<file path="src/rtl/stopwatch_ctrl.sv">
// Stopwatch control FSM: turns debounced button levels into press events and
// sequences the time counter through idle, running, paused and lap-hold modes.
module stopwatch_ctrl #(
   parameter int CLK_FREQ      = 25_000_000,
   parameter int LONG_PRESS_MS = 1000
) (
   input  logic       clk,
   input  logic       reset_n,
   input  logic       btn_start,
   input  logic       btn_lap,
   input  logic       btn_clear,
   output logic       run,
   output logic       clear,
   output logic       lap_freeze,
   output logic [1:0] state
);

   localparam int LONG_CYCLES = (CLK_FREQ / 1000) * LONG_PRESS_MS;
   localparam int CW          = $clog2(LONG_CYCLES + 1);

   localparam logic [CW-1:0] LONG_MAX  = CW'(LONG_CYCLES);
   localparam logic [CW-1:0] LONG_FIRE = CW'(LONG_CYCLES - 1);

   localparam logic [1:0] S_IDLE    = 2'b00;
   localparam logic [1:0] S_RUNNING = 2'b01;
   localparam logic [1:0] S_PAUSED  = 2'b10;
   localparam logic [1:0] S_LAP     = 2'b11;

   logic          r_prev_start;
   logic          r_prev_lap;
   logic          r_prev_clear;
   logic [CW-1:0] r_long_cnt;
   logic [1:0]    r_state;
   logic          r_run;
   logic          r_clear;
   logic          r_lap_freeze;

   logic          w_ev_start;
   logic          w_ev_lap;
   logic          w_ev_clear;
   logic          w_ev_long;
   logic [1:0]    w_next_state;
   logic          w_clear_nxt;
   logic [CW-1:0] w_long_cnt_nxt;

   assign w_ev_start = btn_start & ~r_prev_start;
   assign w_ev_lap   = btn_lap   & ~r_prev_lap;
   assign w_ev_clear = btn_clear & ~r_prev_clear;

   // Gated on PAUSED so a count left over from the exit cycle can never fire.
   assign w_ev_long = (r_state == S_PAUSED) && btn_lap && (r_long_cnt == LONG_FIRE);

   always_comb begin
      w_long_cnt_nxt = '0;
      if (r_state == S_PAUSED && btn_lap) begin
         if (r_long_cnt == LONG_MAX)
            w_long_cnt_nxt = r_long_cnt;
         else
            w_long_cnt_nxt = r_long_cnt + 1'b1;
      end
   end

   // Events are examined in priority order clear > start > lap/long; the
   // first one applicable to the current state wins, the rest are dropped.
   always_comb begin
      w_next_state = r_state;
      w_clear_nxt  = 1'b0;
      case (r_state)
         S_IDLE: begin
            if (w_ev_clear)
               w_clear_nxt = 1'b1;
            else if (w_ev_start)
               w_next_state = S_RUNNING;
         end
         S_RUNNING: begin
            if (w_ev_start)
               w_next_state = S_PAUSED;
            else if (w_ev_lap)
               w_next_state = S_LAP;
         end
         S_LAP: begin
            if (w_ev_start)
               w_next_state = S_PAUSED;
            else if (w_ev_lap)
               w_next_state = S_RUNNING;
         end
         S_PAUSED: begin
            if (w_ev_clear) begin
               w_next_state = S_IDLE;
               w_clear_nxt  = 1'b1;
            end else if (w_ev_start) begin
               w_next_state = S_RUNNING;
            end else if (w_ev_long) begin
               w_next_state = S_IDLE;
               w_clear_nxt  = 1'b1;
            end
         end
         default: w_next_state = S_IDLE;
      endcase
   end

   // prev resets high so a button held through reset release is not an event.
   always_ff @(posedge clk or negedge reset_n) begin
      if (!reset_n) begin
         r_prev_start <= 1'b1;
         r_prev_lap   <= 1'b1;
         r_prev_clear <= 1'b1;
         r_long_cnt   <= '0;
         r_state      <= S_IDLE;
         r_run        <= 1'b0;
         r_clear      <= 1'b0;
         r_lap_freeze <= 1'b0;
      end else begin
         r_prev_start <= btn_start;
         r_prev_lap   <= btn_lap;
         r_prev_clear <= btn_clear;
         r_long_cnt   <= w_long_cnt_nxt;
         r_state      <= w_next_state;
         r_run        <= (w_next_state == S_RUNNING) || (w_next_state == S_LAP);
         r_clear      <= w_clear_nxt;
         r_lap_freeze <= (w_next_state == S_LAP);
      end
   end

   assign run        = r_run;
   assign clear      = r_clear;
   assign lap_freeze = r_lap_freeze;
   assign state      = r_state;

endmodule
</file>
<file path="config.mk">
export PLATFORM = ihp-sg13g2
export DESIGN_NAME = stopwatch_ctrl
export DESIGN_NICKNAME = d
export VERILOG_FILES = /design/src/rtl/stopwatch_ctrl.sv
export SDC_FILE = /design/constraint.sdc
export NUM_CORES = 1
export LEC_CHECK = 0
export ABC_AREA = 1
export BUFFER_PORTS_ARGS = -buffer_cell sg13g2_buf_2
export CORE_MARGIN = 22
export CORE_UTILIZATION = 30
export CTS_BUF_LIST = sg13g2_buf_8
export DETAILED_ROUTE_END_ITERATION = 7
export PLACE_DENSITY_LB_ADDON = 0.1
export REMOVE_ABC_BUFFERS = 1
export SKIP_LAST_GASP = 1
export SLEW_MARGIN = 20
export SYNTH_ARGS = -nofsm -noshare
export SYNTH_HDL_FRONTEND = slang
export SYNTH_SLANG_ARGS = --single-unit
</file>
<file path="constraint.sdc">
create_clock -name clk -period 1.08 [get_ports clk]
set_input_delay 0 -clock clk [delete_from_list [all_inputs] [get_ports clk]]
set_output_delay 0 -clock clk [all_outputs]
set_load 0.05 [all_outputs]
</file>
==> results of run 1 <==
[area by class of cell]
class                   instances  area, um2  share of cell area
repair buffers                 78        626               0.163
flip-flops and latches         32       1580               0.410
inverters                      32        183              0.0477
clock buffers                   9        212              0.0553
multi-input cells             139       1240               0.324
[placed cells by master (no fill, tap or decap), types with 3 or more instances in the layout]
cell,n
buf_1,60
inv_2,5
dfrbpq_1,27
nor2_1,25
dlygate4sd3_1,3
a21oi_1,14
nand2_1,37
buf_2,14
nor3_1,14
nand2_2,6
nor2_2,8
nor3_2,6
buf_8,9
o21ai_1,3
dfrbpq_2,5
nand3_1,13
inv_1,27
[metrics by stage]
| step | TNS (ns) | setup WS [ns] | util | cells |
|---|---|---|---|---|
| 2_1_floorplan | -6.41 | -0.571 | - | 203 |
| 5_1_grt | -1.52 | -0.140 | 0.413 | 290 |
| 6_report | -0.115 | -0.0359 | 0.413 | 290 |
| 3_5_place_dp | -0.211 | -0.0338 | 0.359 | 260 |
| 4_1_cts | -0.0800 | -0.0302 | 0.402 | 287 |
| 3_3_place_gp | -0.346 | -0.0453 | 0.359 | 260 |
[layer usage]
| metal | part of all wire | vias up | GRT usage | wire (um) |
|---|---|---|---|---|
| Metal4 | 0.012 | 0 | 0 | 68 |
| Metal3 | 0.43 | 16 | 0.0632 | 2340 |
| Metal5 | 0 | - | 0 | 0 |
| Metal1 | - | 851 | - | - |
| Metal2 | 0.56 | 639 | 0.102 | 3060 |
[worst paths after layout]
check / to / slack, ns / depth (start not counted)
min in group clk: state[1] / 0.19 / 5
max: r_long_cnt[18] / -0.04 / 9
max in group asynchronous: r_long_cnt[23] / 0.70 / 2
min: r_long_cnt[17] / 0.07 / 1
min reg2reg: r_long_cnt[13] / 0.30 / 2
max reg2reg: r_long_cnt[18] / -0.04 / 9
[cells by family (layout without fill, tap and decap cells)]
| kind of cell | Yosys count | after routing |
|---|---|---|
| AND/OR/NAND/NOR | 121 | 121 |
| buffers and inverters | 35 | 119 |
| XOR/XNOR | 1 | 1 |
| flip-flops | 32 | 32 |
| AO/OA/AOI/OAI | 17 | 17 |
[flip-flops by register name, summed over array words and instances, names as in the netlist]
register	flops
state	1
lap_freeze	1
r_prev_lap	1
r_prev_clear	1
run	1
r_prev_start	1
clear	1
r_long_cnt	25
[power groups by stage]
stage / sequential, uW / combinational [uW] / clock (uW)
after floorplan: 1800 / 100 / 0
after global placement: 1710 / 343 / 0
after detailed placement: 1710 / 343 / 0
after CTS: 1700 / 348 / 964
after global routing: 1710 / 386 / 1000
final: 1700 / 350 / 938
[repair_timing]
item,in CTS,in global routing
endpoints found under the setup margin,12,21
resized for setup,8,24
pin swaps,5,8
setup buffers,15,5
hold endpoints to repair,3,0
hold buffers,3,0
==> impl_metrics.tcl, run 1 <==
set metrics [dict create \
    antenna_cells 0 \
    synth_area_leaders "dfrbpq_1 54%, nand2_1 11%, nor2_1 7.9%, inv_1 6.0%, nor3_1 5.6%" \
    rr_startpoint "r_long_cnt[0]" \
    clockBufferDepth 2 \
    start_kind "register" \
    num_rows 25 \
    cap_violations 0 \
    cp_data_required_time_ns 1.13 \
    max_stage_delay_ns 0.19 \
    hold_viol 0 \
    track_usage 0.0402 \
    synth_compound_area_frac 0.0527 \
    synth_cells 206 \
    path_class "reg2reg" \
    synth.mux.area_fraction 0 \
    grt_setup_unrepaired "yes" \
    yosys_warnings 1 \
    max_freq_ghz 0.896 \
    ys_ff_latch 32 \
    path_cells "buf_1 > nand2_2 > nor2_2 > nand3_1 > nor3_2 > buf_2 > nand4_1 > nand2_1 > nor2_1" \
    cts_sinks 32 \
    cp_slowest_cell "dfrbpq_2" \
    fp.dieH_um 143 \
    worstSetupEndpointType "register" \
    wl_per_cell_um 18.9 \
    timing.final.crit_share 1.03 \
    syn-cell-area_um2 2930 \
    worst_slew_pin_slew_ns 0.240 \
    root_buffer "buf_8" \
    portBuffers 9 \
    hp-class "in2async" \
    fin_crit_ns 1.12 \
    routed_wl_mm 5.47 \
    start_util 0.315 \
    nNetsFinal 297 \
    seq_power_share 0.570 \
    synth-xor-area-share 0.00496 \
    clk_latency_ns 0.17 \
    tritoncts "done" \
    postPlaceCellArea_um2 3340 \
    place_congestion 0.460 \
    power.total_uw 2990 \
    clock_power_share 0.313 \
    relSlewSlack 0.904 \
    synth_comb_area_leader "simple AND/OR/NAND/NOR gates" \
    drtIter0Drc 71 \
    cts.clk_slew.worst_paths_ns 0.03 \
    drive_above_1_share 0.193 \
    fp.dieW_um 143 \
    postSynthAreaPerCell_um2 14.2 \
    die_area_um2 20400 \
    p_per_area_nw_per_um2 779 \
    setup_slack_ns -0.0359 \
    setup_violations 5 \
    drv_fanout 0 \
    ys_types 19 \
    power_frac_comb 0.117 \
    p_int_uw 2410 \
    drt_first_pass_iters 4 \
    grt_pass1_vias 1517 \
    antenna_left 0 \
    violations "negative setup slack" \
    grt_first_pass_wirelength_mm 8.76 \
    p_leak_uw 0.353 \
    ios 10 \
    grt_max_degree 9 \
    clock-skew-final_ns 0.00306 \
    cp.arrival_ns 1.17 \
    maxSlewViolCount 0 \
    vias 1506 \
    switching_power_uw 583 \
    taps 0 \
    cp_top_family "simple AND/OR/NAND/NOR gates" \
    synth.top_cells.by_count "43 x nand2_1, 32 x dfrbpq_1, 32 x inv_1, 32 x nor2_1, 18 x nor3_1" \
    seq_area_frac_synth 0.536 \
    critPathMaxFanout 4 \
    antenna_found_initial 0 \
    final_area_um2 3840 \
    n_fill_cell 605 \
    holdWs_ns 0.0671 \
    synth.most_common_cell "nand2_1" \
    synthFlopType "dfrbpq_1" \
    power_switching_share 0.195 \
    status "complete, but fails checks" \
    cts_buffers 9 \
    synthSimpleGateAreaFrac 0.340 \
    startpoint "r_long_cnt[0]" \
    critPathBufInv 2 \
    synth_top_cell_by_area "dfrbpq_1" \
    core-area_um2 9300 \
    area_growth_pct 31.2 \
    viasPerCell 5.19 \
    grt-ovfl-total 0 \
    post-dp-hpwl_mm 4.08 \
    remaining_drc_errors 0 \
    yosysTopAreaCellShare 0.536 \
    vdd_ir_drop_max_mv 6.46 \
    htree_levels 3 \
]
Note: power is estimated with default switching activity, not from simulation.
==> inputs of run 2 (changes only) <==
CORE_UTILIZATION = 41   (was 30)
==> run 2 against run 1 <==
- the run still ends with negative setup slack unresolved
- via count up 3.8%
- critical path type unchanged
- sequential power about the same
- non-clock buffer count down 10
- clock skew down 0.00061 ns
- die area down 19%
- worst setup slack worse by 0.023 ns
- largest cell class unchanged
- combinational power about the same
- register-to-register slack worse by 0.02 ns
- global-route usage up 0.93 points
==> impl_metrics.tcl, run 2 (same netlist as run 1, synthesis figures left out) <==
set metrics [dict create \
    top_register "r_long_cnt" \
    grt-ovfl-total 0 \
    core-area_um2 6990 \
    fin_crit_ns 1.14 \
    clock-skew-final_ns 0.00244 \
    preCtsSetupSlack_ns -0.0618 \
    post-dp-hpwl_mm 3.74 \
    fp.dieH_um 128 \
    layout_commonest_cell "buf_1" \
    drive_above_1_share 0.225 \
    root_buffer "buf_8" \
    antenna_left 0 \
    critPathBufInv 3 \
    grt_pass1_vias 1576 \
    timing.rr.end "r_long_cnt[23]" \
    max_freq_ghz 0.878 \
    p_per_area_nw_per_um2 782 \
    largest_reg_flops 25 \
    vias 1563 \
    rr_startpoint "r_long_cnt[2]" \
    cp_top_family "simple AND/OR/NAND/NOR gates" \
    fp.dieW_um 128 \
    start_util 0.419 \
    violations "negative setup slack" \
    cts.clk_slew.worst_paths_ns 0.03 \
    routed_wl_mm 5.51 \
    drt_first_pass_iters 4 \
    nNetsFinal 287 \
    max_stage_delay_ns 0.18 \
    cp.arrival_ns 1.18 \
    cap_violations 0 \
    final_area_um2 3810 \
    critPathMaxFanout 4 \
    routedLengthmetal2_mm 3.07 \
    cp_slowest_cell "dfrbpq_1" \
    place_congestion 0.467 \
    n_fill_cell 415 \
    track_usage 0.0494 \
    num_rows 22 \
    viasPerCell 5.58 \
    portBuffers 9 \
    wl_per_cell_um 19.7 \
    clockBufferDepth 2 \
    p_leak_uw 0.213 \
    clk_latency_ns 0.17 \
    ios 10 \
    cts_buffers 9 \
    worstSetupEndpointType "register" \
    antenna_cells 0 \
    setup_slack_ns -0.0591 \
    die_area_um2 16500 \
    worstRegToRegCells 9 \
    area_growth_pct 30.1 \
    postPlaceCellArea_um2 3260 \
    taps 0 \
    path_cells "buf_1 > nand3_1 > nor2_2 > nand3_1 > buf_4 > nor3_2 > buf_1 > a21oi_1 > nor2_1" \
    antenna_found_initial 0 \
    cts_sinks 32 \
    grt_setup_unrepaired "yes" \
    maxSlewViolCount 0 \
    wl_metal3_mm 2.25 \
    tritoncts "done" \
    cp_data_required_time_ns 1.12 \
    hold_viol 0 \
    htree_levels 3 \
    hp-class "in2async" \
    status "complete, but fails checks" \
    grt_max_degree 9 \
    setup_violations 10 \
    startpoint "r_long_cnt[2]" \
    vdd_ir_drop_max_mv 6.07 \
    wl_metal4_um 188 \
    grt_first_pass_wirelength_mm 8.86 \
    start_kind "register" \
    timing.final.crit_share 1.05 \
    worst_slew_pin_slew_ns 0.239 \
    relSlewSlack 0.905 \
    remaining_drc_errors 0 \
    path_class "reg2reg" \
    r2r_slack_ns -0.06 \
    drv_fanout 0 \
    layout_common_cells "46 x buf_1, 35 x nand2_1, 31 x dfrbpq_1, 28 x inv_1, 23 x nor2_1" \
    drtIter0Drc 62 \
]
-- run 2: per-stage QoR --
step | total power [uW] | utilization | setup TNS (ns) | std cells | hold WS (ns)
6_report | 2980 | 0.545 | -0.313 | 280 | 0.0694
5_1_grt | 3080 | 0.545 | -2.12 | 280 | 0.0707
2_1_floorplan | 1900 | - | -6.41 | 203 | 0.0508
4_1_cts | 2990 | 0.525 | -0.0895 | 276 | 0.0686
3_3_place_gp | 2040 | 0.466 | -0.0201 | 248 | 0.123
3_5_place_dp | 2040 | 0.466 | -0.340 | 248 | 0.124
-- run 2: final cells by class --
class	count	area [um2]	share of cell area
Inverter	32	181	0.0477
Clock buffer	9	212	0.0558
Sequential cell	32	1570	0.412
Multi-Input combinational cell	139	1280	0.337
Timing Repair Buffer	68	561	0.147
-- run 2: power by group --
group | switching [uW] | total [uW] | internal, uW
registers | 14.4 | 1690 | 1680
clock network | 323 | 933 | 609
logic | 242 | 353 | 111
-- run 2: worst max path at each step --
stage                           endpoint  slack (ns)  depth (start not counted)
after floorplan           r_long_cnt[19]       -0.57                          9
after global placement    r_long_cnt[19]       -0.01                          8
after detailed placement  r_long_cnt[23]       -0.06                          7
after CTS                 r_long_cnt[19]       -0.04                          8
after global routing      r_long_cnt[23]       -0.18                          9
final                     r_long_cnt[23]       -0.06                          9
-- run 2: worst register-to-register path, stage delays in order, from the launching register on --
cell and delay [ns]:
dfrbpq_1 0.18, buf_1 0.07, nand3_1 0.12, nor2_2 0.10, nand3_1 0.09, buf_4 0.10, nor3_2 0.08, buf_1 0.12
a21oi_1 0.08, nor2_1 0.08
-- run 2: routing by layer --
layer / global-route usage / vias up / part of all wire
Metal1: - / 829 / -
Metal2: 0.130 / 701 / 0.56
Metal3: 0.0752 / 33 / 0.41
Metal4: 0 / 0 / 0.034
Metal5: 0 / - / 0
-- run 2: what timing repair did --
item | 4_1_cts | 5_1_grt
endpoints found under the hold margin | 3 | 0
endpoints found under the setup margin | 12 | 22
hold buffers | 3 | 0
pin swaps | 9 | 19
gates resized for setup | 8 | 30
setup buffers | 16 | 7
==> inputs of run 3 (changes only) <==
PLACE_DENSITY_LB_ADDON = not set   (was 0.1)
==> run 3 against run 2 <==
- the flow still finishes with violations (negative setup slack)
- worst setup slack better by 0.043 ns
- maximum frequency is 3.9% higher
- routed wire length is 12% lower
- clock power decreased by 1%
- core utilization fell by 1.8 points
- sequential power about the same
==> impl_metrics.tcl, run 3 (same netlist as run 1, synthesis figures left out) <==
set metrics [dict create \
    grt_pass1_vias 1407 \
    drive_above_1_share 0.262 \
    post-dp-hpwl_mm 3.64 \
    start_kind "register" \
    cp_data_required_time_ns 1.13 \
    p_int_uw 2400 \
    max_freq_ghz 0.912 \
    root_buffer "buf_8" \
    antenna_found_initial 0 \
    layout_common_cells "33 x nand2_1, 30 x inv_1, 28 x buf_1, 25 x dfrbpq_1, 21 x nor2_1" \
    taps 0 \
    setup_violations 1 \
    switching_power_uw 565 \
    place_inst 239 \
    drtIter0Drc 66 \
    cts.clk_slew.worst_paths_ns 0.02 \
    viasPerCell 5.45 \
    p_per_area_nw_per_um2 806 \
    critPathMaxFanout 7 \
    antenna_cells 0 \
    clock_power_share 0.312 \
    portBuffers 9 \
    power_switching_share 0.191 \
    clockBufferDepth 2 \
    antenna_left 0 \
    num_rows 22 \
    grt_setup_unrepaired "yes" \
    clk_latency_ns 0.17 \
    relSlewSlack 0.910 \
    largest_reg_flops 25 \
    drt_first_pass_iters 4 \
    violations "negative setup slack" \
    holdWs_ns 0.0244 \
    path_class "reg2reg" \
    maxSlewViolCount 0 \
    cap_violations 0 \
    cts_sinks 32 \
    seq_power_share 0.572 \
    tns_ns -0.0162 \
    grt_max_degree 9 \
    grt_first_pass_wirelength_mm 7.87 \
    layout_commonest_cell "nand2_1" \
    remaining_drc_errors 0 \
    rr_startpoint "r_long_cnt[0]" \
    ios 10 \
    setup_slack_ns -0.0162 \
    worstSetupEndpointType "register" \
    wl_per_cell_um 18.7 \
    core-area_um2 6990 \
    fp.dieW_um 128 \
    vdd_ir_drop_max_mv 7.69 \
    startpoint "r_long_cnt[0]" \
    tritoncts "done" \
    nNetsFinal 267 \
    power_frac_comb 0.116 \
    place_congestion 0.463 \
    clock-skew-final_ns 0.00168 \
    status "complete, but fails checks" \
    top_register "r_long_cnt" \
    hp-class "in2async" \
    p_leak_uw 0.219 \
    fp.dieH_um 128 \
    post_layout_nonfiller_instances 260 \
    drv_fanout 0 \
    cts_buffers 9 \
    htree_levels 3 \
    area_growth_pct 25.7 \
    timing.final.crit_share 1.01 \
    grt-ovfl-total 0 \
    cp.arrival_ns 1.15 \
    hold_viol 0 \
    die_area_um2 16500 \
    utilization 0.527 \
    n_fill_cell 424 \
    routed_wl_mm 4.86 \
    start_util 0.419 \
    fin_crit_ns 1.10 \
    vias 1417 \
    track_usage 0.0440 \
    worst_slew_pin_slew_ns 0.227 \
]
==> run 3: cell count changes in the layout (fill, tap and decap cells not counted), moves of 2 or more <==
cell,previous run,this run
buf_1,46,28
dfrbpq_1,31,25
dfrbpq_2,1,7
buf_2,18,16
inv_1,28,30
inv_2,4,2
nand2_1,35,33
nand2_2,8,10
nor2_1,23,21
nor2_2,10,12
==> run 3: final timing paths <==
path	slack (ns)	cells after the start	to
max	-0.02	9	r_long_cnt[24]
min	0.02	1	r_long_cnt[19]
max reg2reg	-0.02	9	r_long_cnt[24]
min reg2reg	0.30	2	r_long_cnt[19]
max in group asynchronous	0.68	3	r_long_cnt[12]
min in group clk	0.19	5	state[1]
==> run 3: power groups by stage <==
stage	registers, uW	clock network (uW)	logic [uW]
after floorplan	1800	0	100
after global placement	1700	0	326
after detailed placement	1700	0	329
after CTS	1700	945	337
after global routing	1700	988	375
final	1700	924	344
==> run 3: routing by layer <==
layer	up-vias	GRT usage	wire length [um]
Metal1	791	-	-
Metal2	608	0.121	2920
Metal3	18	0.0629	1870
Metal4	0	0	75
Metal5	-	0	0
==> run 3: final cells by class <==
class                      count  area [um2]  area share
multi-input combinational    139        1290       0.350
timing repair buffer          48         421       0.114
inverter                      32         178      0.0483
clock buffer                   9         212      0.0577
sequential                    32        1580       0.429
==> run 3: stage by stage <==
step	total power (uW)	cell area [um2]	setup slack, ns
floorplan	1900	2900	-0.571
global placement	2030	3190	-0.00387
detailed placement	2030	3190	-0.0345
CTS	2980	3490	-0.0326
global route	3060	3680	-0.122
finish	2970	3680	-0.0162
==> run 3: critical path: stages, from the launching register on <==
cell	delay, ns
dfrbpq_2	0.20
nand3_1	0.13
nor2_2	0.08
nand3_1	0.09
buf_2	0.12
nor3_2	0.11
buf_8	0.11
nand3_1	0.08
nand2_1	0.04
nor2_1	0.03
==> run 3: repair_timing <==
item / 4_1_cts / 5_1_grt
hold endpoints to repair: 3 / 0
cloned: 0 / 0
pin swaps: 3 / 23
setup buffers: 2 / 9
resized for setup: 7 / 34
endpoints found under the setup margin: 8 / 19
hold buffers: 3 / 0
